The PDK used here is ASAP7 with modified .lib files: the timing, capacitance and power values were changed, while the .lef, .gds and wire RC files are unchanged. All results below are for the modified .lib, and differ from what the original PDK gives.

`src/rtl/jump_ctl_if.sv`:
```
// jump_ctl_if: bundles the player-motion controller's button inputs and its
// registered position/state outputs.
//   master : button source (game input side / testbench)
//   slave  : jump_ctl itself
// Signals:
//   jump_btn, left_btn, right_btn : raw asynchronous buttons into jump_ctl
//   xpos, ypos [11:0]  : player position (unsigned, y grows downward)
//   state [1:0]        : 0 IDLE, 1 CHARGE, 2 AIR, 3 LAND
//   charge [5:0]       : current charge level
//   velocity [11:0]    : signed vertical velocity, positive is upward
//   tick               : one-cycle physics tick strobe
// There is no valid/ready pair: outputs are always valid, and they change
// only on the cycle after tick is high.
interface jump_ctl_if;
  logic        jump_btn;
  logic        left_btn;
  logic        right_btn;
  logic [11:0] xpos;
  logic [11:0] ypos;
  logic [1:0]  state;
  logic [5:0]  charge;
  logic [11:0] velocity;
  logic        tick;

  modport master (
    output jump_btn, left_btn, right_btn,
    input  xpos, ypos, state, charge, velocity, tick
  );

  modport slave (
    input  jump_btn, left_btn, right_btn,
    output xpos, ypos, state, charge, velocity, tick
  );
endinterface

```
`src/rtl/jump_ctl.sv`:
```
// jump_ctl: tick-driven player-motion controller. Sequences charge, launch,
// flight and landing of a jump, integrates vertical velocity under gravity
// and clamps the player against ground, ceiling and side walls.
// Ports:
//   clk  : system clock
//   rst  : asynchronous reset, active-high
//   bus  : jump_ctl_if.slave (buttons in, position/state/charge/velocity/tick out)
// Optional feature macro: JUMP_WALL_BOUNCE_EN
//   defined   -> a wall hit in flight negates the horizontal direction
//   undefined -> a wall hit in flight clears the horizontal direction
module jump_ctl #(
  parameter int TICK_CYCLES = 1_000_000,
  parameter int GROUND_Y    = 537,
  parameter int X_MAX       = 1023,
  parameter int START_X     = 512,
  parameter int MAX_CHARGE  = 40,
  parameter int V_GAIN      = 2,
  parameter int GRAVITY     = 1,
  parameter int MAX_FALL    = 20,
  parameter int H_SPEED     = 3,
  parameter int WALK_SPEED  = 1
) (
  input logic      clk,
  input logic      rst,
  jump_ctl_if.slave bus
);

  typedef enum logic [1:0] {
    ST_IDLE   = 2'd0,
    ST_CHARGE = 2'd1,
    ST_AIR    = 2'd2,
    ST_LAND   = 2'd3
  } state_t;

  localparam int CNT_W = (TICK_CYCLES > 1) ? $clog2(TICK_CYCLES) : 1;
  localparam logic [CNT_W-1:0]   CNT_LAST  = CNT_W'(TICK_CYCLES - 1);
  localparam logic signed [12:0] GROUND_S  = 13'(GROUND_Y);
  localparam logic signed [12:0] X_MAX_S   = 13'(X_MAX);
  localparam logic signed [12:0] H_S       = 13'(H_SPEED);
  localparam logic signed [12:0] W_S       = 13'(WALK_SPEED);
  localparam logic signed [12:0] G_S       = 13'(GRAVITY);
  localparam logic signed [12:0] FALL_S    = 13'(-MAX_FALL);
  localparam logic signed [12:0] VGAIN_S   = 13'(V_GAIN);
  localparam logic [5:0]         MAX_CHG   = 6'(MAX_CHARGE);
  localparam logic [11:0]        START_X_U = 12'(START_X);
  localparam logic [11:0]        GROUND_U  = 12'(GROUND_Y);
  localparam logic [11:0]        X_MAX_U   = 12'(X_MAX);

  // Registers
  logic [CNT_W-1:0]   cnt_q, cnt_d;
  logic               tick_q, tick_d;
  logic [2:0]         sync1_q, sync2_q;   // {jump, left, right}
  state_t             state_q, state_d;
  logic [11:0]        x_q, x_d;
  logic [11:0]        y_q, y_d;
  logic [5:0]         charge_q, charge_d;
  logic signed [12:0] vel_q, vel_d;
  logic signed [1:0]  dir_q, dir_d;

  // Synchronised buttons and derived physics terms
  logic               jmp, lft, rgt;
  logic signed [1:0]  walk_dir;
  logic signed [12:0] x_s, x_walk, x_air, y_next, vel_grav, vel_fall, vel_launch;
  logic [5:0]         charge_eff;
  logic               hit_ceiling, hit_ground, hit_wall;

  function automatic logic [11:0] clamp_x(input logic signed [12:0] v);
    if (v < 13'sd0)         return 12'd0;
    else if (v > X_MAX_S)   return X_MAX_U;
    else                    return v[11:0];
  endfunction

  assign jmp = sync2_q[2];
  assign lft = sync2_q[1];
  assign rgt = sync2_q[0];

  // Exactly one direction held gives -1/+1; both or neither gives 0.
  always_comb begin
    walk_dir = 2'sb00;
    if (lft && !rgt)      walk_dir = 2'sb11;
    else if (rgt && !lft) walk_dir = 2'sb01;
  end

  assign x_s    = $signed({1'b0, x_q});
  assign x_walk = (walk_dir == 2'sb01) ? x_s + W_S :
                  (walk_dir == 2'sb11) ? x_s - W_S : x_s;
  assign x_air  = (dir_q == 2'sb01) ? x_s + H_S :
                  (dir_q == 2'sb11) ? x_s - H_S : x_s;
  assign y_next   = $signed({1'b0, y_q}) - vel_q;
  assign vel_grav = vel_q - G_S;
  assign vel_fall = (vel_grav < FALL_S) ? FALL_S : vel_grav;
  // A release before the first increment still launches with one unit.
  assign charge_eff = (charge_q == 6'd0) ? 6'd1 : charge_q;
  assign vel_launch = $signed({7'b0, charge_eff}) * VGAIN_S;

  assign hit_ceiling = (y_next < 13'sd0);
  assign hit_ground  = (y_next >= GROUND_S);
  assign hit_wall    = (x_air < 13'sd0) || (x_air > X_MAX_S);

  // Tick divider: tick_q is high for one cycle each time the counter wraps.
  always_comb begin
    if (cnt_q == CNT_LAST) begin
      cnt_d  = '0;
      tick_d = 1'b1;
    end else begin
      cnt_d  = cnt_q + CNT_W'(1);
      tick_d = 1'b0;
    end
  end

  // State register (all sequential state)
  always_ff @(posedge clk or posedge rst) begin
    if (rst) begin
      cnt_q    <= '0;
      tick_q   <= 1'b0;
      sync1_q  <= '0;
      sync2_q  <= '0;
      state_q  <= ST_IDLE;
      x_q      <= START_X_U;
      y_q      <= GROUND_U;
      charge_q <= '0;
      vel_q    <= '0;
      dir_q    <= '0;
    end else begin
      cnt_q    <= cnt_d;
      tick_q   <= tick_d;
      sync1_q  <= {bus.jump_btn, bus.left_btn, bus.right_btn};
      sync2_q  <= sync1_q;
      state_q  <= state_d;
      x_q      <= x_d;
      y_q      <= y_d;
      charge_q <= charge_d;
      vel_q    <= vel_d;
      dir_q    <= dir_d;
    end
  end

  // Next-state logic: transitions only on tick cycles.
  always_comb begin
    state_d = state_q;
    if (tick_q) begin
      case (state_q)
        ST_IDLE:   if (jmp) state_d = ST_CHARGE;
        ST_CHARGE: if (!jmp || charge_q >= MAX_CHG) state_d = ST_AIR;
        ST_AIR:    if (hit_ground) state_d = ST_LAND;
        ST_LAND:   if (!jmp) state_d = ST_IDLE;
        default:   state_d = ST_IDLE;
      endcase
    end
  end

  // Datapath / output logic: position, charge, velocity, direction.
  always_comb begin
    x_d      = x_q;
    y_d      = y_q;
    charge_d = charge_q;
    vel_d    = vel_q;
    dir_d    = dir_q;
    if (tick_q) begin
      case (state_q)
        ST_IDLE: begin
          if (jmp) charge_d = '0;
          else     x_d = clamp_x(x_walk);
        end
        ST_CHARGE: begin
          if (jmp && charge_q < MAX_CHG) begin
            charge_d = charge_q + 6'd1;
          end else begin
            vel_d    = vel_launch;
            dir_d    = walk_dir;
            charge_d = '0;
          end
        end
        ST_AIR: begin
          vel_d = vel_fall;
          y_d   = y_next[11:0];
          if (hit_ceiling) begin
            y_d   = '0;
            vel_d = '0;
          end
          if (hit_ground) begin
            y_d   = GROUND_U;
            vel_d = '0;
          end
          x_d = clamp_x(x_air);
          if (hit_wall) begin
`ifdef JUMP_WALL_BOUNCE_EN
            dir_d = -dir_q;
`else
            dir_d = 2'sb00;
`endif
          end
        end
        default: ;
      endcase
    end
  end

  assign bus.xpos     = x_q;
  assign bus.ypos     = y_q;
  assign bus.state    = state_q;
  assign bus.charge   = charge_q;
  assign bus.velocity = vel_q[11:0];
  assign bus.tick     = tick_q;

endmodule
```
`src/flat_wrapper.sv`:
```
// flat-port wrapper written by rule: the top's interface ports become plain ports
module jump_ctl_flat 
#(
  parameter int TICK_CYCLES = 1_000_000,
  parameter int GROUND_Y    = 537,
  parameter int X_MAX       = 1023,
  parameter int START_X     = 512,
  parameter int MAX_CHARGE  = 40,
  parameter int V_GAIN      = 2,
  parameter int GRAVITY     = 1,
  parameter int MAX_FALL    = 20,
  parameter int H_SPEED     = 3,
  parameter int WALK_SPEED  = 1
)
  (clk, rst, bus_jump_btn, bus_left_btn, bus_right_btn, bus_xpos, bus_ypos, bus_state, bus_charge, bus_velocity, bus_tick);
  jump_ctl_if bus_i ();
  input logic clk;
  input logic rst;
  input wire logic [$bits(bus_i.jump_btn)-1:0] bus_jump_btn;
  input wire logic [$bits(bus_i.left_btn)-1:0] bus_left_btn;
  input wire logic [$bits(bus_i.right_btn)-1:0] bus_right_btn;
  output wire logic [$bits(bus_i.xpos)-1:0] bus_xpos;
  output wire logic [$bits(bus_i.ypos)-1:0] bus_ypos;
  output wire logic [$bits(bus_i.state)-1:0] bus_state;
  output wire logic [$bits(bus_i.charge)-1:0] bus_charge;
  output wire logic [$bits(bus_i.velocity)-1:0] bus_velocity;
  output wire logic [$bits(bus_i.tick)-1:0] bus_tick;
  assign bus_i.jump_btn = bus_jump_btn;
  assign bus_i.left_btn = bus_left_btn;
  assign bus_i.right_btn = bus_right_btn;
  assign bus_xpos = bus_i.xpos;
  assign bus_ypos = bus_i.ypos;
  assign bus_state = bus_i.state;
  assign bus_charge = bus_i.charge;
  assign bus_velocity = bus_i.velocity;
  assign bus_tick = bus_i.tick;
  jump_ctl #(.TICK_CYCLES(TICK_CYCLES), .GROUND_Y(GROUND_Y), .X_MAX(X_MAX), .START_X(START_X), .MAX_CHARGE(MAX_CHARGE), .V_GAIN(V_GAIN), .GRAVITY(GRAVITY), .MAX_FALL(MAX_FALL), .H_SPEED(H_SPEED), .WALK_SPEED(WALK_SPEED)) u_core (.clk(clk), .rst(rst), .bus(bus_i));
endmodule
```
`config.mk`:
```
export PLATFORM = asap7
export DESIGN_NAME = jump_ctl_flat
export DESIGN_NICKNAME = d
export VERILOG_FILES = /design/src/rtl/jump_ctl_if.sv /design/src/rtl/jump_ctl.sv /design/src/flat_wrapper.sv
export SDC_FILE = /design/constraint.sdc
export NUM_CORES = 1
export LEC_CHECK = 0
export ABC_CLOCK_PERIOD_IN_PS = 815
export BUFFER_PORTS_ARGS = -buffer_cell BUFx2_ASAP7_75t_R
export CAP_MARGIN = 20
export CORE_MARGIN = 1
export CORE_UTILIZATION = 65
export CORNER = TC
export CTS_BUF_LIST = BUFx16f_ASAP7_75t_R
export CTS_CLUSTER_DIAMETER = 40
export CTS_CLUSTER_SIZE = 8
export DETAILED_ROUTE_END_ITERATION = 8
export PLACE_DENSITY = 0.95
export SYNTH_ARGS = -nofsm -noshare
export SYNTH_HDL_FRONTEND = slang
export SYNTH_SLANG_ARGS = --single-unit
export TC_NLDM_LIB_FILES = /design/modified/asap7sc7p5t_AO_RVT_TT_nldm_211120.lib /design/modified/asap7sc7p5t_INVBUF_RVT_TT_nldm_220122.lib /design/modified/asap7sc7p5t_OA_RVT_TT_nldm_211120.lib /design/modified/asap7sc7p5t_SIMPLE_RVT_TT_nldm_211120.lib /design/modified/asap7sc7p5t_SEQ_RVT_TT_nldm_220123.lib
```
`constraint.sdc`:
```
# times in ps, capacitances in fF
create_clock -name clk -period 815 [get_ports clk]
set_input_delay 163 -clock clk [delete_from_list [all_inputs] [get_ports clk]]
set_output_delay 163 -clock clk [all_outputs]
set_load 2 [all_outputs]
```
`asap7_excerpts/config.mk`:
```
# Some lines of asap7/config.mk
# A value set with ?= is a default, which the design's own settings replace.
export DONT_USE_CELLS          = *x1p*_ASAP7* *xp*_ASAP7*
export DONT_USE_CELLS          += SDF* ICG*
export IO_PLACER_H             ?= M4
export IO_PLACER_V             ?= M5
export MIN_ROUTING_LAYER       ?= M2
export MIN_CLK_ROUTING_LAYER   ?= M4
export MAX_ROUTING_LAYER       ?= M7
```
`asap7_excerpts/tech.lef`:
```
# Some lines of asap7/lef/asap7_tech_1x_201209.lef
LAYER M2
  TYPE ROUTING ;
  DIRECTION HORIZONTAL ;
  WIDTH 0.018 ;
  PITCH 0.045 0.036 ;
END M2
LAYER M3
  TYPE ROUTING ;
  DIRECTION VERTICAL ;
  PITCH 0.036 ;
  WIDTH 0.018 ;
END M3
LAYER M4
  TYPE ROUTING ;
  DIRECTION HORIZONTAL ;
  PITCH 0.048 ;
  WIDTH 0.024 ;
END M4
LAYER M5
  TYPE ROUTING ;
  DIRECTION VERTICAL ;
  PITCH 0.048 ;
  WIDTH 0.024 ;
END M5
LAYER M6
  TYPE ROUTING ;
  DIRECTION HORIZONTAL ;
  PITCH 0.064 ;
  WIDTH 0.032 ;
END M6
LAYER M7
  TYPE ROUTING ;
  DIRECTION VERTICAL ;
  PITCH 0.064 ;
  WIDTH 0.032 ;
  TYPE ROUTING ;
  DIRECTION VERTICAL ;
END M7
# Some lines of asap7/lef/asap7sc7p5t_28_R_1x_220121a.lef
SITE asap7sc7p5t
  CLASS CORE ;
  SIZE 0.054 BY 0.270 ;
END asap7sc7p5t
```
`asap7_excerpts/setRC.tcl`:
```
# Some lines of asap7/setRC.tcl
# kohm/um and fF/um, for estimates until the routed wires are extracted.
set_layer_rc -layer M2 -resistance 4.62311E-02 -capacitance 1.84542E-01
set_layer_rc -layer M3 -resistance 3.63251E-02 -capacitance 1.53955E-01
set_layer_rc -layer M4 -resistance 2.03083E-02 -capacitance 1.89434E-01
set_layer_rc -layer M5 -resistance 1.93005E-02 -capacitance 1.71593E-01
set_layer_rc -layer M6 -resistance 1.18619E-02 -capacitance 1.76146E-01
set_layer_rc -layer M7 -resistance 1.25311E-02 -capacitance 1.47030E-01
set_wire_rc -signal -resistance 3.23151E-02 -capacitance 1.73323E-01
set_wire_rc -clock -resistance 5.13971E-02 -capacitance 1.44549E-01
```
`asap7_excerpts/modified/cells.lib`:
```
/* modified .lib: these are not the original PDK's values */
/* Excerpt of the modified library that the flow read. It holds, for a selection of cell families,
   the type with the most instances after synthesis (run 1). Some cells of the worst setup path
   after layout (run 1) are included. Some of that path's arcs have their delay table, with only the
   index points near the path's slews and loads. Of an arc's conditions, only those that set its
   delay on the path are kept. The other tables are samples, cut to their first index points. Units
   and nominal conditions, the same in each file, are given once. Other cells, attributes and tables
   are omitted. */
/* /design/modified/asap7sc7p5t_AO_RVT_TT_nldm_211120.lib (modified) */
library (asap7sc7p5t_AO_RVT_TT_nldm_211120) {
  delay_model : table_lookup;
  capacitive_load_unit (1,ff);
  leakage_power_unit : "1pW";
  time_unit : "1ps";
  voltage_unit : "1V";
  nom_voltage : 0.7;
  lu_table_template (delay_template_7x7_x1) {
    variable_1 : input_net_transition;
    variable_2 : total_output_net_capacitance;
  }
  power_lut_template (power_template_7x7_x1) {
    variable_1 : input_transition_time;
    variable_2 : total_output_net_capacitance;
  }
  cell (AO21x1_ASAP7_75t_R) {
    area : 0.08748;
    leakage_power () {
      value : 105.56;
    }
    pin (Y) {
      direction : output;
      function : "(A1 * A2) + (B)";
      internal_power () {
        related_pin : "B";
        when : "(!A1 * !A2)";
        rise_power (power_template_7x7_x1) {
          index_1 ("5, 10");
          index_2 ("0.72, 1.44, 2.88");
          values ( \
            "0.082879, 0.0862033, 0.0889249", \
            "0.0794678, 0.0826043, 0.085426" \
          );
        }
      }
    }
    pin (A1) {
      direction : input;
      capacitance : 0.600507;
      rise_capacitance : 0.600507;
      fall_capacitance : 0.591277;
    }
    pin (A2) {
      direction : input;
      capacitance : 0.615622;
      rise_capacitance : 0.615622;
      fall_capacitance : 0.615179;
    }
    pin (B) {
      direction : input;
      capacitance : 0.616396;
      rise_capacitance : 0.609671;
      fall_capacitance : 0.616396;
    }
  }
  cell (AOI211x1_ASAP7_75t_R) {
    area : 0.17496;
    pin (Y) {
      direction : output;
      function : "(!A1 * !B * !C) + (!A2 * !B * !C)";
      timing () {
        related_pin : "B";
        timing_sense : negative_unate;
        timing_type : combinational;
        when : "(!A1 * A2 * !C)";
        cell_rise (delay_template_7x7_x1) {
          index_1 ("10, 20, 40, 80");
          index_2 ("5.76, 11.52");
          values ( \
            "27.905, 49.207", \
            "29.5154, 50.897", \
            "32.814, 54.1997", \
            "39.2646, 60.7809" \
          );
        }
      }
    }
    pin (A1) {
      direction : input;
      capacitance : 0.88706;
      rise_capacitance : 0.87843;
      fall_capacitance : 0.88706;
    }
    pin (A2) {
      direction : input;
      capacitance : 0.977463;
      rise_capacitance : 0.960416;
      fall_capacitance : 0.977463;
    }
    pin (B) {
      direction : input;
      capacitance : 0.951126;
      rise_capacitance : 0.93632;
      fall_capacitance : 0.951126;
    }
    pin (C) {
      direction : input;
      capacitance : 1.04133;
      rise_capacitance : 1.04133;
      fall_capacitance : 1.04059;
    }
  }
}
/* /design/modified/asap7sc7p5t_INVBUF_RVT_TT_nldm_220122.lib (modified) */
library (asap7sc7p5t_INVBUF_RVT_TT_nldm_211120) {
  lu_table_template (delay_template_7x7_x1) {
    variable_1 : input_net_transition;
    variable_2 : total_output_net_capacitance;
  }
  cell (BUFx2_ASAP7_75t_R) {
    area : 0.0729;
    leakage_power () {
      value : 133.697;
    }
    pin (Y) {
      direction : output;
      function : "A";
      timing () {
        related_pin : "A";
        timing_sense : positive_unate;
        timing_type : combinational;
        cell_rise (delay_template_7x7_x1) {
          index_1 ("5, 10, 20");
          index_2 ("1.44, 2.88, 5.76");
          values ( \
            "9.25511, 11.0671, 14.3324", \
            "10.2266, 12.0006, 15.3257", \
            "11.9922, 13.7781, 17.029" \
          );
        }
      }
    }
    pin (A) {
      direction : input;
      capacitance : 0.587707;
      rise_capacitance : 0.587707;
      fall_capacitance : 0.587653;
    }
  }
  cell (INVx1_ASAP7_75t_R) {
    area : 0.04374;
    leakage_power () {
      value : 43.485;
    }
    pin (Y) {
      direction : output;
      function : "!A";
      timing () {
        related_pin : "A";
        timing_sense : negative_unate;
        timing_type : combinational;
        cell_fall (delay_template_7x7_x1) {
          index_1 ("10, 20, 40");
          index_2 ("2.88, 5.76, 11.52");
          values ( \
            "14.5401, 23.6662, 41.9058", \
            "18.0337, 27.1431, 45.471", \
            "24.0915, 34.348, 52.5819" \
          );
        }
      }
    }
    pin (A) {
      direction : input;
      capacitance : 0.539337;
      rise_capacitance : 0.539337;
      fall_capacitance : 0.539093;
    }
  }
}
/* /design/modified/asap7sc7p5t_OA_RVT_TT_nldm_211120.lib (modified) */
library (asap7sc7p5t_OA_RVT_TT_nldm_211120) {
  lu_table_template (delay_template_7x7_x1) {
    variable_1 : input_net_transition;
    variable_2 : total_output_net_capacitance;
  }
  cell (OA21x2_ASAP7_75t_R) {
    area : 0.10206;
    leakage_power () {
      value : 138.701;
    }
    pin (Y) {
      direction : output;
      function : "(A1 * B) + (A2 * B)";
    }
    pin (A1) {
      direction : input;
      capacitance : 0.471481;
      rise_capacitance : 0.465073;
      fall_capacitance : 0.471481;
    }
    pin (A2) {
      direction : input;
      capacitance : 0.497157;
      rise_capacitance : 0.496335;
      fall_capacitance : 0.497157;
    }
    pin (B) {
      direction : input;
      capacitance : 0.486756;
      rise_capacitance : 0.486756;
      fall_capacitance : 0.480344;
    }
  }
  cell (OA31x2_ASAP7_75t_R) {
    area : 0.2187;
    pin (Y) {
      direction : output;
      function : "(A1 * B1) + (A2 * B1) + (A3 * B1)";
      timing () {
        related_pin : "A1";
        timing_sense : positive_unate;
        timing_type : combinational;
        cell_rise (delay_template_7x7_x1) {
          index_1 ("20, 40, 80");
          index_2 ("1.44, 2.88");
          values ( \
            "22.5478, 25.3557", \
            "27.1208, 29.9169", \
            "34.2012, 37.0422" \
          );
        }
      }
    }
    pin (A1) {
      direction : input;
      capacitance : 0.749493;
      rise_capacitance : 0.735729;
      fall_capacitance : 0.749493;
    }
    pin (A2) {
      direction : input;
      capacitance : 0.753369;
      rise_capacitance : 0.740984;
      fall_capacitance : 0.753369;
    }
    pin (A3) {
      direction : input;
      capacitance : 0.904094;
      rise_capacitance : 0.904094;
      fall_capacitance : 0.902845;
    }
    pin (B1) {
      direction : input;
      capacitance : 0.42653;
      rise_capacitance : 0.42653;
      fall_capacitance : 0.419942;
    }
  }
}
/* /design/modified/asap7sc7p5t_SIMPLE_RVT_TT_nldm_211120.lib (modified) */
library (asap7sc7p5t_SIMPLE_RVT_TT_nldm_211120) {
  lu_table_template (delay_template_7x7_x1) {
    variable_1 : input_net_transition;
    variable_2 : total_output_net_capacitance;
  }
  power_lut_template (power_template_7x7_x1) {
    variable_1 : input_transition_time;
    variable_2 : total_output_net_capacitance;
  }
  cell (AND2x2_ASAP7_75t_R) {
    area : 0.08748;
    leakage_power () {
      value : 188.73;
    }
    pin (Y) {
      direction : output;
      function : "(A * B)";
      timing () {
        related_pin : "B";
        timing_sense : positive_unate;
        timing_type : combinational;
        cell_fall (delay_template_7x7_x1) {
          index_1 ("10, 20, 40");
          index_2 ("2.88, 5.76, 11.52");
          values ( \
            "23.0952, 28.2314, 37.6497", \
            "26.64, 31.7903, 41.1634", \
            "33.0104, 38.1448, 47.5925" \
          );
        }
      }
    }
    pin (A) {
      direction : input;
      capacitance : 0.45916;
      rise_capacitance : 0.45916;
      fall_capacitance : 0.446598;
    }
    pin (B) {
      direction : input;
      capacitance : 0.500006;
      rise_capacitance : 0.499724;
      fall_capacitance : 0.500006;
    }
  }
  cell (FAx1_ASAP7_75t_R) {
    area : 0.20412;
    leakage_power () {
      value : 157.02;
    }
    pin (CON) {
      direction : output;
      function : "(!A * !B) + (!A * !CI) + (!B * !CI)";
      timing () {
        related_pin : "CI";
        timing_sense : negative_unate;
        timing_type : combinational;
        when : "(!A * B)";
        cell_rise (delay_template_7x7_x1) {
          index_1 ("5, 10, 20");
          index_2 ("1.44, 2.88");
          values ( \
            "14.8589, 21.8257", \
            "15.7853, 22.7579", \
            "17.6795, 24.6426" \
          );
        }
      }
    }
    pin (SN) {
      direction : output;
      function : "(A * B * !CI) + (A * !B * CI) + (!A * B * CI) + (!A * !B * !CI)";
    }
    pin (A) {
      direction : input;
      capacitance : 2.13754;
      rise_capacitance : 2.13325;
      fall_capacitance : 2.13754;
    }
    pin (B) {
      direction : input;
      capacitance : 2.33615;
      rise_capacitance : 2.33516;
      fall_capacitance : 2.33615;
    }
    pin (CI) {
      direction : input;
      capacitance : 1.74852;
      rise_capacitance : 1.74599;
      fall_capacitance : 1.74852;
    }
  }
  cell (NAND2x1_ASAP7_75t_R) {
    area : 0.08748;
    leakage_power () {
      value : 116.781;
    }
    pin (Y) {
      direction : output;
      function : "(!A) + (!B)";
      timing () {
        related_pin : "A";
        timing_sense : negative_unate;
        timing_type : combinational;
        cell_rise (delay_template_7x7_x1) {
          index_1 ("5, 10");
          index_2 ("0.72, 1.44");
          values ( \
            "9.02808, 11.6069", \
            "10.5205, 13.184" \
          );
        }
      }
    }
    pin (A) {
      direction : input;
      capacitance : 1.0694;
      rise_capacitance : 1.0694;
      fall_capacitance : 1.03029;
    }
    pin (B) {
      direction : input;
      capacitance : 1.06956;
      rise_capacitance : 1.06795;
      fall_capacitance : 1.06956;
    }
  }
  cell (NOR2x1_ASAP7_75t_R) {
    area : 0.08748;
    leakage_power () {
      value : 86.1659;
    }
    pin (Y) {
      direction : output;
      function : "(!A * !B)";
      timing () {
        related_pin : "A";
        timing_sense : negative_unate;
        timing_type : combinational;
        cell_rise (delay_template_7x7_x1) {
          index_1 ("5, 10, 20");
          index_2 ("0.72, 1.44, 2.88");
          values ( \
            "7.88173, 10.2644, 14.9582", \
            "9.15863, 11.5601, 16.2783", \
            "11.186, 13.8582, 18.6017" \
          );
        }
      }
    }
    pin (A) {
      direction : input;
      capacitance : 1.19162;
      rise_capacitance : 1.14685;
      fall_capacitance : 1.19162;
    }
    pin (B) {
      direction : input;
      capacitance : 1.21044;
      rise_capacitance : 1.21044;
      fall_capacitance : 1.2075;
    }
  }
  cell (OR3x1_ASAP7_75t_R) {
    area : 0.08748;
    leakage_power () {
      value : 112.617;
    }
    pin (Y) {
      direction : output;
      function : "(A) + (B) + (C)";
    }
    pin (A) {
      direction : input;
      capacitance : 0.490952;
      rise_capacitance : 0.490952;
      fall_capacitance : 0.489212;
    }
    pin (B) {
      direction : input;
      capacitance : 0.459041;
      rise_capacitance : 0.449647;
      fall_capacitance : 0.459041;
    }
    pin (C) {
      direction : input;
      capacitance : 0.459279;
      rise_capacitance : 0.449008;
      fall_capacitance : 0.459279;
    }
  }
  cell (OR4x1_ASAP7_75t_R) {
    area : 0.10206;
    pin (Y) {
      direction : output;
      function : "(A) + (B) + (C) + (D)";
      timing () {
        related_pin : "D";
        timing_sense : positive_unate;
        timing_type : combinational;
        cell_fall (delay_template_7x7_x1) {
          index_1 ("5, 10, 20");
          index_2 ("2.88, 5.76");
          values ( \
            "36.9281, 45.5459", \
            "37.7057, 46.3265", \
            "39.1757, 47.7911" \
          );
        }
      }
    }
    pin (A) {
      direction : input;
      capacitance : 0.494825;
      rise_capacitance : 0.494825;
      fall_capacitance : 0.491773;
    }
    pin (B) {
      direction : input;
      capacitance : 0.45804;
      rise_capacitance : 0.449091;
      fall_capacitance : 0.45804;
    }
    pin (C) {
      direction : input;
      capacitance : 0.454655;
      rise_capacitance : 0.445734;
      fall_capacitance : 0.454655;
    }
    pin (D) {
      direction : input;
      capacitance : 0.470803;
      rise_capacitance : 0.460477;
      fall_capacitance : 0.470803;
    }
  }
  cell (TIEHIx1_ASAP7_75t_R) {
    area : 0.04374;
    leakage_power () {
      value : 1.26264;
    }
    pin (H) {
      direction : output;
      function : "1";
    }
  }
  cell (XNOR2x2_ASAP7_75t_R) {
    area : 0.16038;
    leakage_power () {
      value : 179.768;
    }
    pin (Y) {
      direction : output;
      function : "(A * B) + (!A * !B)";
      timing () {
        related_pin : "B";
        timing_sense : negative_unate;
        timing_type : combinational;
        when : "!A";
        cell_fall (delay_template_7x7_x1) {
          index_1 ("5, 10");
          index_2 ("1.44, 2.88");
          values ( \
            "25.2558, 27.96", \
            "26.3537, 29.0329" \
          );
        }
      }
      internal_power () {
        related_pin : "B";
        when : "!A";
        rise_power (power_template_7x7_x1) {
          index_1 ("5, 10, 20");
          index_2 ("1.44, 2.88");
          values ( \
            "0.426031, 0.43285", \
            "0.422587, 0.429123", \
            "0.417515, 0.424051" \
          );
        }
      }
    }
    pin (A) {
      direction : input;
      capacitance : 0.904569;
      rise_capacitance : 0.900605;
      fall_capacitance : 0.904569;
    }
    pin (B) {
      direction : input;
      capacitance : 0.874524;
      rise_capacitance : 0.874524;
      fall_capacitance : 0.777266;
    }
  }
}
/* /design/modified/asap7sc7p5t_SEQ_RVT_TT_nldm_220123.lib (modified) */
library (asap7sc7p5t_SEQ_RVT_TT_nldm_220123) {
  lu_table_template (delay_template_7x7) {
    variable_1 : input_net_transition;
    variable_2 : total_output_net_capacitance;
  }
  power_lut_template (passive_power_template_7x1) {
    variable_1 : input_transition_time;
  }
  cell (DFFASRHQNx1_ASAP7_75t_R) {
    area : 0.37908;
    leakage_power () {
      value : 213.531;
    }
    pin (QN) {
      direction : output;
      function : "IQN";
      timing () {
        related_pin : "CLK";
        timing_sense : non_unate;
        timing_type : rising_edge;
        cell_rise (delay_template_7x7) {
          index_1 ("5, 10, 20");
          index_2 ("2.88, 5.76");
          values ( \
            "39.001, 47.4652", \
            "40.0382, 48.503", \
            "42.0563, 50.5182" \
          );
        }
      }
    }
    pin (CLK) {
      direction : input;
      capacitance : 0.541592;
      rise_capacitance : 0.541592;
      fall_capacitance : 0.539482;
      internal_power () {
        when : "(!D * !RESETN * !SETN * !QN)";
        rise_power (passive_power_template_7x1) {
          index_1 ("5, 10, 20");
          values ( \
            "0.283035, 0.279954, 0.274782" \
          );
        }
      }
    }
    pin (D) {
      direction : input;
      capacitance : 0.657164;
      rise_capacitance : 0.657164;
      fall_capacitance : 0.653743;
    }
    pin (RESETN) {
      direction : input;
      capacitance : 0.865554;
      rise_capacitance : 0.865554;
      fall_capacitance : 0.862669;
    }
    pin (SETN) {
      direction : input;
      capacitance : 1.26296;
      rise_capacitance : 1.26037;
      fall_capacitance : 1.26296;
    }
    ff (IQN,IQNN) {
      clear : "!SETN";
      clocked_on : "CLK";
      next_state : "!D";
      preset : "!RESETN";
    }
  }
}
```
The following results are with the modified .lib, not the original.
# Word level (Yosys, flattened, before mapping)
# Index checks and enable logic that the tools add are counted.
[totals]
regBits = 74
input_bits = 5
wordCells = 94
[classes]
add_sub_neg = 8
magnitude_cmp = 9
n_eq_ne = 15
mux = 33
n_reduce_logical = 19
[ops]
columns = ["cell", "count"]
rows = [
  ["$mux W13", 8],
  ["$mux W12", 7],
  ["$lt A13 B1 Y1 const B", 3],
  ["$gt A13 B11 Y1 const B", 2],
  ["$pmux W13 S2", 1],
  ["$pmux W12 S2", 1],
  ["$add A20 B1 Y20 const B", 1],
  ["$eq A20 B20 Y1 const B", 1],
  ["$mux W20", 1],
  ["$mux W6", 3],
  ["$mux W2", 7],
  ["$add A12 B1 Y13 const B", 1],
  ["$add A12 B2 Y13 const B", 1],
  ["$ge A13 B11 Y1 const B", 1],
  ["$lt A13 B6 Y1 const B", 1],
  ["$sub A12 B1 Y13 const B", 1],
  ["$sub A12 B2 Y13 const B", 1],
  ["$sub A13 B13 Y13", 1],
  ["$sub A13 B2 Y13 const B", 1],
  ["$pmux W6 S2", 1],
  ["$reduce_and A3 Y1", 3],
  ["$eq A2 B2 Y1 const B", 4],
  ["$ne A2 B1 Y1 const B", 4],
  ["$pmux W2 S4", 1],
  ["16 further kinds", 28],
]

# Logic depth before layout (Yosys ltp)
# Gate-level depths: netlist (run 1).
[depth]
depth_word = 12
ltp_mapped = 13
ltp_nobuf = 12

# Worst setup path after synthesis (run 1)
# Ideal clock, no wire load.
[synth_path]
kind = "reg2reg"
from = "register u_core.vel_q[0]"
to = "register u_core.vel_q[0]"
setup_time_ps = 11.1
arrival_ps = 345.4
t_required_ps = 803.9
slack_ps = 458.5
path_stages_with_launch = 14
path_cell_list = "DFFASRHQNx1 > INVx1 > AND2x2 > FAx1 > AND2x2 > AO221x1 > AND4x1 > OA31x2 > XNOR2x2 > OR4x1 > AOI211x1 > BUFx2 > AND4x1 > AO21x1"
[synth_between]
elab_chain_len = 6
elab_cells_between_ends = 9
cone_classes = "add/sub: 2; order compare: 3; mux: 4"
[synth_rtl]
columns = ["element", "line", "source"]
rows = [
  ["start: declaration", "jump_ctl.sv:57", "logic signed [12:0] vel_q, vel_d;"],
  ["start signal: assignment", "jump_ctl.sv:133", "vel_q <= vel_d;"],
  ["$sub A13 B2 Y13", "jump_ctl.sv:90", "assign vel_grav = vel_q - G_S;"],
  ["$lt A13 B6 Y1", "jump_ctl.sv:91", "assign vel_fall = (vel_grav < FALL_S) ? FALL_S : vel_grav;"],
  ["$mux W13", "jump_ctl.sv:91", ""],
  ["$mux W13", "jump_ctl.sv:177", "if (hit_ceiling) begin"],
  ["$mux W13 (*)", "jump_ctl.sv:181", "if (hit_ground) begin"],
  ["$pmux W13 S2 (*)", "jump_ctl.sv:160", "case (state_q)"],
]
# Every way passes the cells marked *; elsewhere a longest branch is shown, timed or not.
# A chain may end at the register's enable or synchronous reset.

# Final worst setup path (run 1)
[layout_path]
from = "register u_core.vel_q[0]"
to = "register u_core.vel_q[11]"
# Same word-level chain as after synthesis.

# The excerpt's cells in the synthesized netlist (run 1)
[synth_cell_usage]
columns = ["lib_cell", "count", "area_um2"]
rows = [
  ["DFFASRHQNx1", 70, 26.536],
  ["INVx1", 68, 2.974],
  ["AO21x1", 61, 5.336],
  ["BUFx2", 42, 3.062],
  ["OR3x1", 40, 3.499],
  ["NAND2x1", 34, 2.974],
  ["XNOR2x2", 32, 5.132],
  ["AND2x2", 28, 2.449],
  ["OA21x2", 22, 2.245],
  ["NOR2x1", 14, 1.225],
  ["OR4x1", 7, 0.714],
  ["OA31x2", 1, 0.219],
  ["FAx1", 1, 0.204],
  ["AOI211x1", 1, 0.175],
  ["TIEHIx1", 1, 0.044],
  ["types not in the excerpt (20)", 163, 19.989],
  ["total", 585, 76.778],
]

# Worst setup path after layout (run 1), arc by arc
# Loads are pin plus wire capacitance. Wire resistance can move a delay away from a plain table lookup.
[layout_launch]
kind = "reg2reg"
launch_clock_arrival_ps = 24.7
[layout_path_arcs]
columns = ["lib_cell", "arc", "edge_in_out", "input_wire_delay_ps", "input_slew_ps", "fanout", "load_fF", "arc_delay_ps", "out_arrival_ps"]
rows = [
  ["DFFASRHQNx1", "CLK to QN", "rise to rise", 0.0, 6.3, 6, 3.84, 41.9, 66.6],
  ["INVx1", "A to Y", "rise to fall", 0.4, 29.4, 5, 3.17, 21.7, 88.7],
  ["AND2x2", "B to Y", "fall to fall", 0.1, 27.3, 3, 3.08, 29.2, 117.9],
  ["FAx1", "CI to CON", "fall to rise", 0.3, 15.3, 3, 2.18, 20.3, 138.6],
  ["AND2x2", "B to Y", "rise to rise", 0.1, 36.1, 1, 0.61, 25.3, 164.0],
  ["AO221x1", "C to Y", "rise to rise", 0.0, 8.7, 3, 2.69, 17.5, 181.5],
  ["AND4x1", "B to Y", "rise to rise", 0.3, 19.9, 4, 4.38, 47.0, 228.8],
  ["OA31x2", "A1 to Y", "rise to rise", 0.4, 46.0, 1, 1.05, 27.4, 256.6],
  ["XNOR2x2", "B to Y", "rise to fall", 0.1, 8.5, 1, 0.52, 24.3, 281.0],
  ["OR4x1", "D to Y", "fall to fall", 0.0, 6.6, 4, 3.38, 38.4, 319.5],
  ["AOI211x1", "B to Y", "fall to rise", 0.4, 26.0, 12, 9.50, 43.1, 363.0],
  ["AND5x1", "E to Y", "rise to rise", 1.2, 87.3, 1, 0.89, 48.8, 413.0],
  ["AO221x1", "C to Y", "rise to rise", 0.1, 19.3, 1, 0.91, 15.0, 428.2],
]
[layout_capture]
arrival_ps = 428.3
t_required_ps = 828.3
slack_ps = 400.0

The following results are with the modified .lib, not the original.
==> results of run 1 <==
-- state kept, by name, indices dropped and copies added (netlist names) --
name	flops
u_core.bus.charge	6
u_core.bus.state	2
u_core.bus.tick	1
u_core.bus.xpos	10
u_core.bus.ypos	10
u_core.cnt_q	20
u_core.dir_q	2
u_core.sync1_q	3
u_core.sync2_q	3
u_core.vel_q	13
-- Yosys cell counts, types with 14 or more instances --
cell type / count / area, um2
AND2x2: 28 / 2.45
AND3x1: 25 / 2.19
AO21x1: 61 / 5.34
AO32x1: 26 / 3.03
BUFx2: 42 / 3.06
DFFASRHQNx1: 70 / 26.5
INVx1: 68 / 2.97
NAND2x1: 34 / 2.97
NOR2x1: 14 / 1.22
OA21x2: 22 / 2.25
OR3x1: 40 / 3.50
XNOR2x2: 32 / 5.13
XOR2x2: 15 / 2.41
-- power by group through the flow --
stage,Sequential [mW],Clock (mW),Combinational [mW]
2_1_floorplan,0.0641,0,0.00939
3_3_place_gp,0.0641,0,0.0101
4_1_cts,0.0634,0.146,0.0102
3_5_place_dp,0.0641,0,0.0101
5_1_grt,0.0633,0.150,0.0112
6_report,0.0634,0.147,0.0105
-- layer usage --
metal	track usage	share of wire	vias up
M1	-	-	2149
M5	0.0269	0.025	0
M4	0.0321	0.14	49
M3	0.263	0.53	604
M2	0.263	0.30	3280
M6	0	0	0
M7	0	0	-
-- worst paths after layout --
path                                   start                  to  slack (ps)
setup / recovery             u_core.vel_q[0]    u_core.vel_q[11]         400
hold / removal             u_core.sync1_q[0]   u_core.sync2_q[0]          29
setup reg to reg             u_core.vel_q[0]    u_core.vel_q[11]         400
hold reg to reg            u_core.sync1_q[0]   u_core.sync2_q[0]          29
max in group asynchronous                rst  u_core.bus.ypos[9]         524
min in group asynchronous                rst    u_core.cnt_q[18]         177
-- kinds of logic (layout without fill, tap and decap cells) --
kind of cell	Yosys count	in the layout	share of synthesized area
XOR/XNOR	47	47	0.0982
buffers and inverters	110	130	0.0786
adder cells (fa/ha/maj)	1	1	0.00266
AND/OR/NAND/NOR	181	181	0.217
other	2	74	0.00114
AO/OA/AOI/OAI	174	174	0.257
flip-flops	70	70	0.346
-- layout make-up --
type,count,area [um2]
clock inverters,7,1.34
flip-flops and latches,70,26.5
well taps,78,2.27
clock buffers,9,2.89
multi-input cells,403,44.1
repair buffers,46,3.37
inverters,68,2.99
fillers,501,27.0
tie cells,74,3.24
-- worst reg2reg max path, delay by kind of cell, from the launching register on --
kind                     cells  stage delay [ps]
adder cells (fa/ha/maj)      1               21
buffers and inverters        1               22
AO/OA/AOI/OAI                4              104
XOR/XNOR                     1               24
AND/OR/NAND/NOR              5              190
flip-flops                   1               42
==> impl_metrics.csv, run 1 <==
group,metric,value,unit
status,status,"finished clean",
critical_path,critical_path_required,828,ps
timing,hold_violations,0,
floorplanning,dieArea,166,um2
critical_path,cp_num_cells,12,
yosys,syn-cell-area,76.8,um2
placed_design,post-place-cells,739,
routing,drc_errors,0,
routing,wl_m2,497,um
power,pwr-share-seq,0.287,
clock_tree,cts_setup_buffers,0,
grt,grt_util_all_layers,0.121,
placed_design,place_congestion,0.574,
timing,fin_skew,2.89,ps
finish,final_cell_area,86.8,um2
grt,overflow,0,
critical_path,cp_max_fo,12,
routing,dr_wl_m4,230,um
clock_tree,cts_max_level,3,
timing,finalSetupViolCount,0,
power,pwr_density_cell,2540,mW/mm2
power,pwr-share-clk,0.665,
placed_design,io_buffers,45,
finish,areaGrowthSynthToFinish,13.0,%
flow_run,maxCapViolCount,0,
floorplanning,die_x,12.9,um
clock_tree,clk_pin_slew_worst_paths,7,ps
finish,layout_common_cells,"DFFASRHQNx1 (70), TIEHIx1 (70), INVx1 (67), AO21x1 (61), BUFx2 (45)",
routing,routedWlPerCell,2.16,um
critical_path,cp_slowest_cell,"AND5x1",
floorplanning,initial_core_util,0.675,
critical_path,critPathKind,"reg2reg",
yosys,ys_types,35,
clock_tree,cts_hold_buf,0,
power,p_sw_frac,0.292,
finish,final_nets,678,
placed_design,placed_cell_area,82.5,um2
clock_tree,clock-sinks,70,
power,peakVddDrop,1830,uV
power,power_leakage,72.4,nW
timing,fmax,2410,MHz
yosys,synth-async-reset-ratio,1.00,
timing,min_period,415,ps
floorplanning,die_h,12.9,um
clock_tree,post_cts_resized,0,
timing,rsz0062_at_grt,"false",
timing,fin_hold_ws,28.8,ps
critical_path,cp.arrival,428,ps
routing,wl_m3,862,um
clock_tree,cts_made_buffers,9,
routing,routed_wl,1630,um
grt,grt_max_degree,39,
placed_design,hpwl,1160,um
power,power,221,uW
yosys,ys_seq_area_frac,0.346,
timing,setup_ws,400,ps
timing,tightest_slew,169,ps
routing,vias_per_cell,8.06,
yosys,avgSynthCellArea,0.131,um2
floorplanning,core_area,114,um2
floorplanning,fp-row-count,39,
yosys,synth_cells,585,
timing,relSlewSlack,0.470,
power,p_sw,64.4,uW
critical_path,crit_family,"simple AND/OR/NAND/NOR gates",
critical_path,slowest_delay,49,ps
finish,fin_util,0.763,
floorplanning,ios,50,
timing,post-route-period-util,0.509,
hold_path,holdCritPathClass,"reg2reg",
routing,dr.first_iter.drc_count,187,
critical_path,end_kind,"register",
routing,firstDrtPassIters,4,
yosys,synthFlopType,"DFFASRHQNx1",
power,pwr-share-comb,0.048,
yosys,yosysWarningCount,1,
placed_design,place_ws,406,ps
timing,final.setup.tns,0,ps
finish,final_cells,755,
clock_tree,cts_tree,"done",
routing,via_count,6082,
grt,grt_pass1_vias,5479,
clock_tree,clockBufferDepth,2,
clock_tree,clock-root-buffer,"BUFx16f",
timing,slew_viol_final,0,
critical_path,r2r_cells,12,
routing,ant_nets,0,
critical_path,crit_buf_inv,1,
yosys,ys_seq_elements,70,
finish,n_antenna_cell,0,
hold_path,min_path_cells,1,
power,p_int,156,uW
critical_path,crit_chain,"INVx1, AND2x2, FAx1, AND2x2, AO221x1, AND4x1, OA31x2, XNOR2x2, OR4x1, AOI211x1, AND5x1, AO221x1",
critical_path,startpoint_type,"register",
finish,drive_gt1_frac,0.273,
grt,grt_pass1_wl,2640,um
clock_tree,clk_latency,26,ps
Note: power is estimated with default switching activity, not from simulation.
==> run 2: changes to the inputs <==
ABC_CLOCK_PERIOD_IN_PS = 420   (was 815)
CORE_UTILIZATION = 61   (was 65)
PLACE_DENSITY = 0.92   (was 0.95)
clock period = 420 ps   (was 815 ps; I/O delays follow)
The following results are with the modified .lib, not the original.
==> run 2 against run 1 <==
Clock skew barely moved. Cell area rose by 0.77%. Critical path depth did not move. Via count fell by 3.7%. Sequential share of layout area fell by 0.23 points. Count of clock-buffer cells in the layout rose by 1. First-iteration DRC count fell by 34%. Highest routed layer unchanged.
==> impl_metrics.csv, run 2 (synthesis gave the netlist of run 1 again) <==
group,metric,value,unit
finish,max_flop_register,"u_core.cnt_q",
floorplanning,dieArea,175,um2
placed_design,io_buffers,45,
power,pwr-share-seq,0.277,
floorplanning,die_x,13.2,um
grt,grt_util_all_layers,0.110,
hold_path,min_path_cells,1,
finish,drive_gt1_frac,0.273,
critical_path,end_kind,"register",
finish,reg.largest.list,"u_core.cnt_q (20), u_core.vel_q (13)",
hold_path,holdCritPathClass,"reg2reg",
power,pwr-share-comb,0.046,
routing,via_count,5855,
timing,fmax,2500,MHz
routing,ant_nets,0,
power,p_sw,124,uW
critical_path,critPathLaunch,"u_core.vel_q[0]",
clock_tree,clockBufferDepth,2,
clock_tree,cts_made_buffers,9,
clock_tree,clock-sinks,70,
power,power_leakage,73.1,nW
clock_tree,cts_setup_buffers,0,
clock_tree,cts_hold_buf,0,
floorplanning,die_h,13.2,um
placed_design,place_ws,28.0,ps
clock_tree,post_cts_resized,0,
critical_path,worstReg2RegStart,"u_core.vel_q[0]",
power,pwr_density_cell,5070,mW/mm2
floorplanning,ios,50,
finish,final_cells,760,
critical_path,slowest_delay,48,ps
placed_design,post-place-cells,744,
routing,dr.first_iter.drc_count,124,
critical_path,critical_path_required,434,ps
finish,areaGrowthSynthToFinish,13.9,%
critical_path,crit_chain,"INVx1, AND2x2, FAx1, AND2x2, AO221x1, AND4x1, OA31x2, XNOR2x2, OR4x1, AOI211x1, AND5x1, AO221x1",
routing,drc_errors,0,
clock_tree,clock-root-buffer,"BUFx16f",
routing,routedWlPerCell,2.05,um
flow_run,maxCapViolCount,0,
placed_design,place_congestion,0.552,
timing,finalSetupViolCount,0,
routing,vias_per_cell,7.70,
timing,tightest_slew,142,ps
floorplanning,core_area,124,um2
critical_path,cp_num_cells,12,
grt,overflow,0,
routing,firstDrtPassIters,4,
timing,rsz0062_at_grt,"false",
timing,relSlewSlack,0.555,
finish,final_nets,679,
clock_tree,cts_tree,"done",
routing,routed_wl,1560,um
timing,final.setup.tns,0,ps
clock_tree,clk_latency,27,ps
critical_path,crit_buf_inv,1,
timing,min_period,400,ps
floorplanning,initial_core_util,0.620,
critical_path,crit_family,"simple AND/OR/NAND/NOR gates",
critical_path,startpoint_type,"register",
grt,grt_pass1_vias,5292,
clock_tree,clk_pin_slew_worst_paths,6,ps
grt,grt_max_degree,48,
hold_path,min-delay-start,"u_core.sync1_q[1]",
timing,fin_skew,2.92,ps
timing,fin_hold_ws,29.0,ps
critical_path,cp_slowest_cell,"AND4x1",
power,pwr-share-clk,0.677,
placed_design,placed_cell_area,82.8,um2
finish,final_cell_area,87.4,um2
timing,setup_ws,20.3,ps
timing,slew_viol_final,0,
grt,grt_pass1_wl,2540,um
clock_tree,cts_max_level,3,
critical_path,critPathKind,"reg2reg",
critical_path,r2r_cells,12,
status,status,"finished clean",
floorplanning,fp-row-count,41,
critical_path,cp.arrival,413,ps
power,p_sw_frac,0.279,
finish,n_antenna_cell,0,
finish,largest_reg_flops,20,
critical_path,cp_max_fo,8,
power,peakVddDrop,3720,uV
placed_design,hpwl,1150,um
power,p_int,320,uW
timing,hold_violations,0,
finish,layout_common_cells,"DFFASRHQNx1 (70), TIEHIx1 (70), INVx1 (68), AO21x1 (61), BUFx2 (45)",
timing,post-route-period-util,0.952,
## run 2: layer usage
metal	global-route usage	wire length [um]	up-vias	share of wire
M4	0.0258	188	48	0.12
M6	0	0	0	0
M3	0.242	852	487	0.55
M5	0.0230	28	0	0.018
M7	0	0	-	0
M1	-	-	2151	-
M2	0.243	490	3169	0.31
## run 2: stage by stage
step / total power, mW / util
after floorplan: 0.143 / -
after global placement: 0.144 / 0.669
after detailed placement: 0.144 / 0.669
after CTS: 0.443 / 0.706
after global routing: 0.452 / 0.706
final: 0.443 / 0.706
## run 2: final cells by class
class                   instances  area, um2
clock buffers                  10       3.21
clock inverters                 6       1.43
fillers                       567       36.3
inverters                      68       2.99
multi-input cells             403       44.1
flip-flops and latches         70       26.5
well taps                      82       2.39
tie cells                      74       3.24
repair buffers                 47       3.51
## run 2: final timing paths
kind,end,slack [ps]
max in group asynchronous,u_core.bus.xpos[9],245
max,u_core.vel_q[11],20
max reg2reg,u_core.vel_q[11],20
min in group asynchronous,u_core.bus.ypos[2],93
min,u_core.sync2_q[1],29
min reg2reg,u_core.sync2_q[1],29
## run 2: power by group through the flow
stage / sequential (mW) / combinational, mW / clock, mW
floorplan: 0.124 / 0.0182 / 0
global placement: 0.124 / 0.0197 / 0
detailed placement: 0.124 / 0.0198 / 0
CTS: 0.123 / 0.0199 / 0.300
global route: 0.123 / 0.0216 / 0.307
finish: 0.123 / 0.0204 / 0.300
==> run 3: changes to the inputs <==
ABC_CLOCK_PERIOD_IN_PS = 330   (was 420)
CORE_UTILIZATION = 55   (was 61)
PLACE_DENSITY = 0.88   (was 0.92)
clock period = 330 ps   (was 420 ps; I/O delays follow)
The following results are with the modified .lib, not the original.
==> run 3 against run 2 <==
Cell count grew 4.6%. Via count grew 3.0%. Setup slack lost 18 ps. Sequential cell count is the same. Sequential share of layout area shrank 1.0 points. Global-route usage shrank 0.33 points. Sequential power grew 27%. Wire length grew 7.4%.
==> impl_metrics.csv, run 3 (synthesis gave the netlist of run 1 again) <==
group,metric,value,unit
status,status,"finished clean",
clock_tree,cts_made_buffers,9,
timing,rsz0062_at_grt,"true",
floorplanning,dieArea,191,um2
timing,slew_viol_final,0,
routing,vias_per_cell,7.59,
routing,ant_nets,0,
clock_tree,clock-root-buffer,"BUFx16f",
critical_path,critPathKind,"reg2reg",
finish,largest_reg_flops,20,
power,pwr-share-clk,0.669,
clock_tree,clockBufferDepth,2,
critical_path,cp_max_fo,5,
power,pwr_density_cell,6120,mW/mm2
timing,fin_skew,2.88,ps
finish,drive_gt1_frac,0.309,
floorplanning,die_x,13.8,um
floorplanning,fp-row-count,43,
grt,grt_use_m3,0.240,
power,power_leakage,79.3,nW
critical_path,cp.arrival,343,ps
timing,tightest_slew,127,ps
timing,post-route-period-util,0.994,
routing,routed_wl,1680,um
finish,areaGrowthSynthToFinish,17.8,%
timing,finalSetupViolCount,0,
placed_design,place_congestion,0.535,
grt,grt_max_degree,23,
routing,drc_errors,0,
clock_tree,clk_pin_slew_worst_paths,7,ps
finish,n_antenna_cell,0,
critical_path,end_kind,"register",
power,p_int,389,uW
finish,final_nets,710,
routing,via_count,6032,
power,peakVddDrop,3260,uV
grt,grt.m2_usage,0.230,
finish,reg.largest.list,"u_core.cnt_q (20), u_core.vel_q (13)",
floorplanning,initial_core_util,0.562,
floorplanning,ios,50,
power,pwr-share-comb,0.048,
timing,fmax,3050,MHz
critical_path,startpoint_type,"register",
clock_tree,cts_hold_buf,0,
flow_run,maxCapViolCount,0,
floorplanning,core_area,137,um2
routing,dr.first_iter.drc_count,201,
clock_tree,cts_tree,"done",
placed_design,placed_cell_area,84.8,um2
critical_path,critical_path_required,345,ps
routing,routedWlPerCell,2.11,um
grt,grt_util_all_layers,0.106,
grt,grt_pass1_wl,2690,um
placed_design,io_buffers,45,
timing,setup_ws,1.95,ps
critical_path,r2r_cells,14,
floorplanning,die_h,13.8,um
grt,overflow,0,
finish,max_flop_register,"u_core.cnt_q",
finish,layout_common_cells,"DFFASRHQNx1 (70), TIEHIx1 (70), INVx1 (66), AO21x1 (61), BUFx2 (46)",
clock_tree,clk_latency,27,ps
hold_path,min_path_cells,1,
finish,final_cell_area,90.4,um2
hold_path,holdCritPathClass,"reg2reg",
clock_tree,cts_max_level,3,
critical_path,crit_chain,"INVx2, AND2x4, FAx1, AND2x2, AO221x1, AND4x2, OA31x2, XNOR2x2, OR4x1, AOI211x1, BUFx3, BUFx6f, AND4x1, AO21x1",
critical_path,slowest_delay,37,ps
timing,min_period,328,ps
power,p_sw,164,uW
routing,firstDrtPassIters,4,
power,p_sw_frac,0.296,
placed_design,post-place-cells,769,
timing,relSlewSlack,0.602,
placed_design,place_ws,0.306,ps
power,pwr-share-seq,0.283,
finish,final_cells,795,
clock_tree,clock-sinks,70,
timing,hold_violations,0,
critical_path,cp_slowest_cell,"AND4x2",
placed_design,hpwl,1230,um
grt,gr-max-usage-layer,"M3",
grt,use_m4,0.0229,
grt,grt_pass1_vias,5603,
## run 3: per-stage QoR
step | TNS [ps] | power [mW] | hold WS, ps | utilization
2_1_floorplan | -17.6 | 0.181 | 29.5 | -
3_3_place_gp | 0 | 0.184 | 30.3 | 0.621
3_5_place_dp | 0 | 0.184 | 30.9 | 0.621
4_1_cts | 0 | 0.554 | 31.1 | 0.656
5_1_grt | -20.7 | 0.565 | 33.0 | 0.662
6_report | 0 | 0.553 | 31.6 | 0.662
## run 3: critical path, delay by kind of cell (launching register included)
kind	cells	cell delay, ps
flip-flops	1	36
AO/OA/AOI/OAI	4	63
adder cells (fa/ha/maj)	1	19
XOR/XNOR	1	24
AND/OR/NAND/NOR	5	142
buffers and inverters	3	31
## run 3: cell type report
| cell class | count | area [um2] |
|---|---|---|
| sequential | 70 | 26.5 |
| timing repair buffer | 78 | 6.21 |
| clock inverter | 7 | 1.85 |
| inverter | 68 | 3.00 |
| fill | 624 | 46.2 |
| tap | 86 | 2.51 |
| clock buffer | 9 | 2.89 |
| multi-input combinational | 403 | 44.2 |
| tie | 74 | 3.24 |
## run 3: per-layer routing
| layer | share of wire | wire length, um |
|---|---|---|
| M7 | 0 | 0 |
| M6 | 0 | 0 |
| M5 | 0.014 | 24 |
| M4 | 0.10 | 173 |
| M3 | 0.55 | 919 |
| M2 | 0.33 | 558 |
## run 3: final timing paths
check	from	to	slack, ps
setup reg to reg	u_core.vel_q[0]	u_core.vel_q[0]	2
hold / removal	u_core.sync1_q[1]	u_core.sync2_q[1]	32
setup / recovery	u_core.vel_q[0]	u_core.vel_q[0]	2
max in group asynchronous	rst	u_core.bus.ypos[6]	198
min in group asynchronous	rst	u_core.vel_q[0]	72
hold reg to reg	u_core.sync1_q[1]	u_core.sync2_q[1]	32
## run 3: power by group through the flow
stage                     combinational, mW  clock (mW)  sequential [mW]
final                                0.0266       0.370            0.156
after global routing                 0.0282       0.381            0.156
after CTS                            0.0259       0.371            0.157
after detailed placement             0.0258           0            0.158
after global placement               0.0255           0            0.158
after floorplan                      0.0231           0            0.158
## run 3: repair_timing
action                                  in CTS  in global routing
pin swaps                                    2                  7
gates cloned                                 0                  1
endpoints found under the setup margin       2                 10
resized for setup                            0                  0
setup buffers                                1                  8
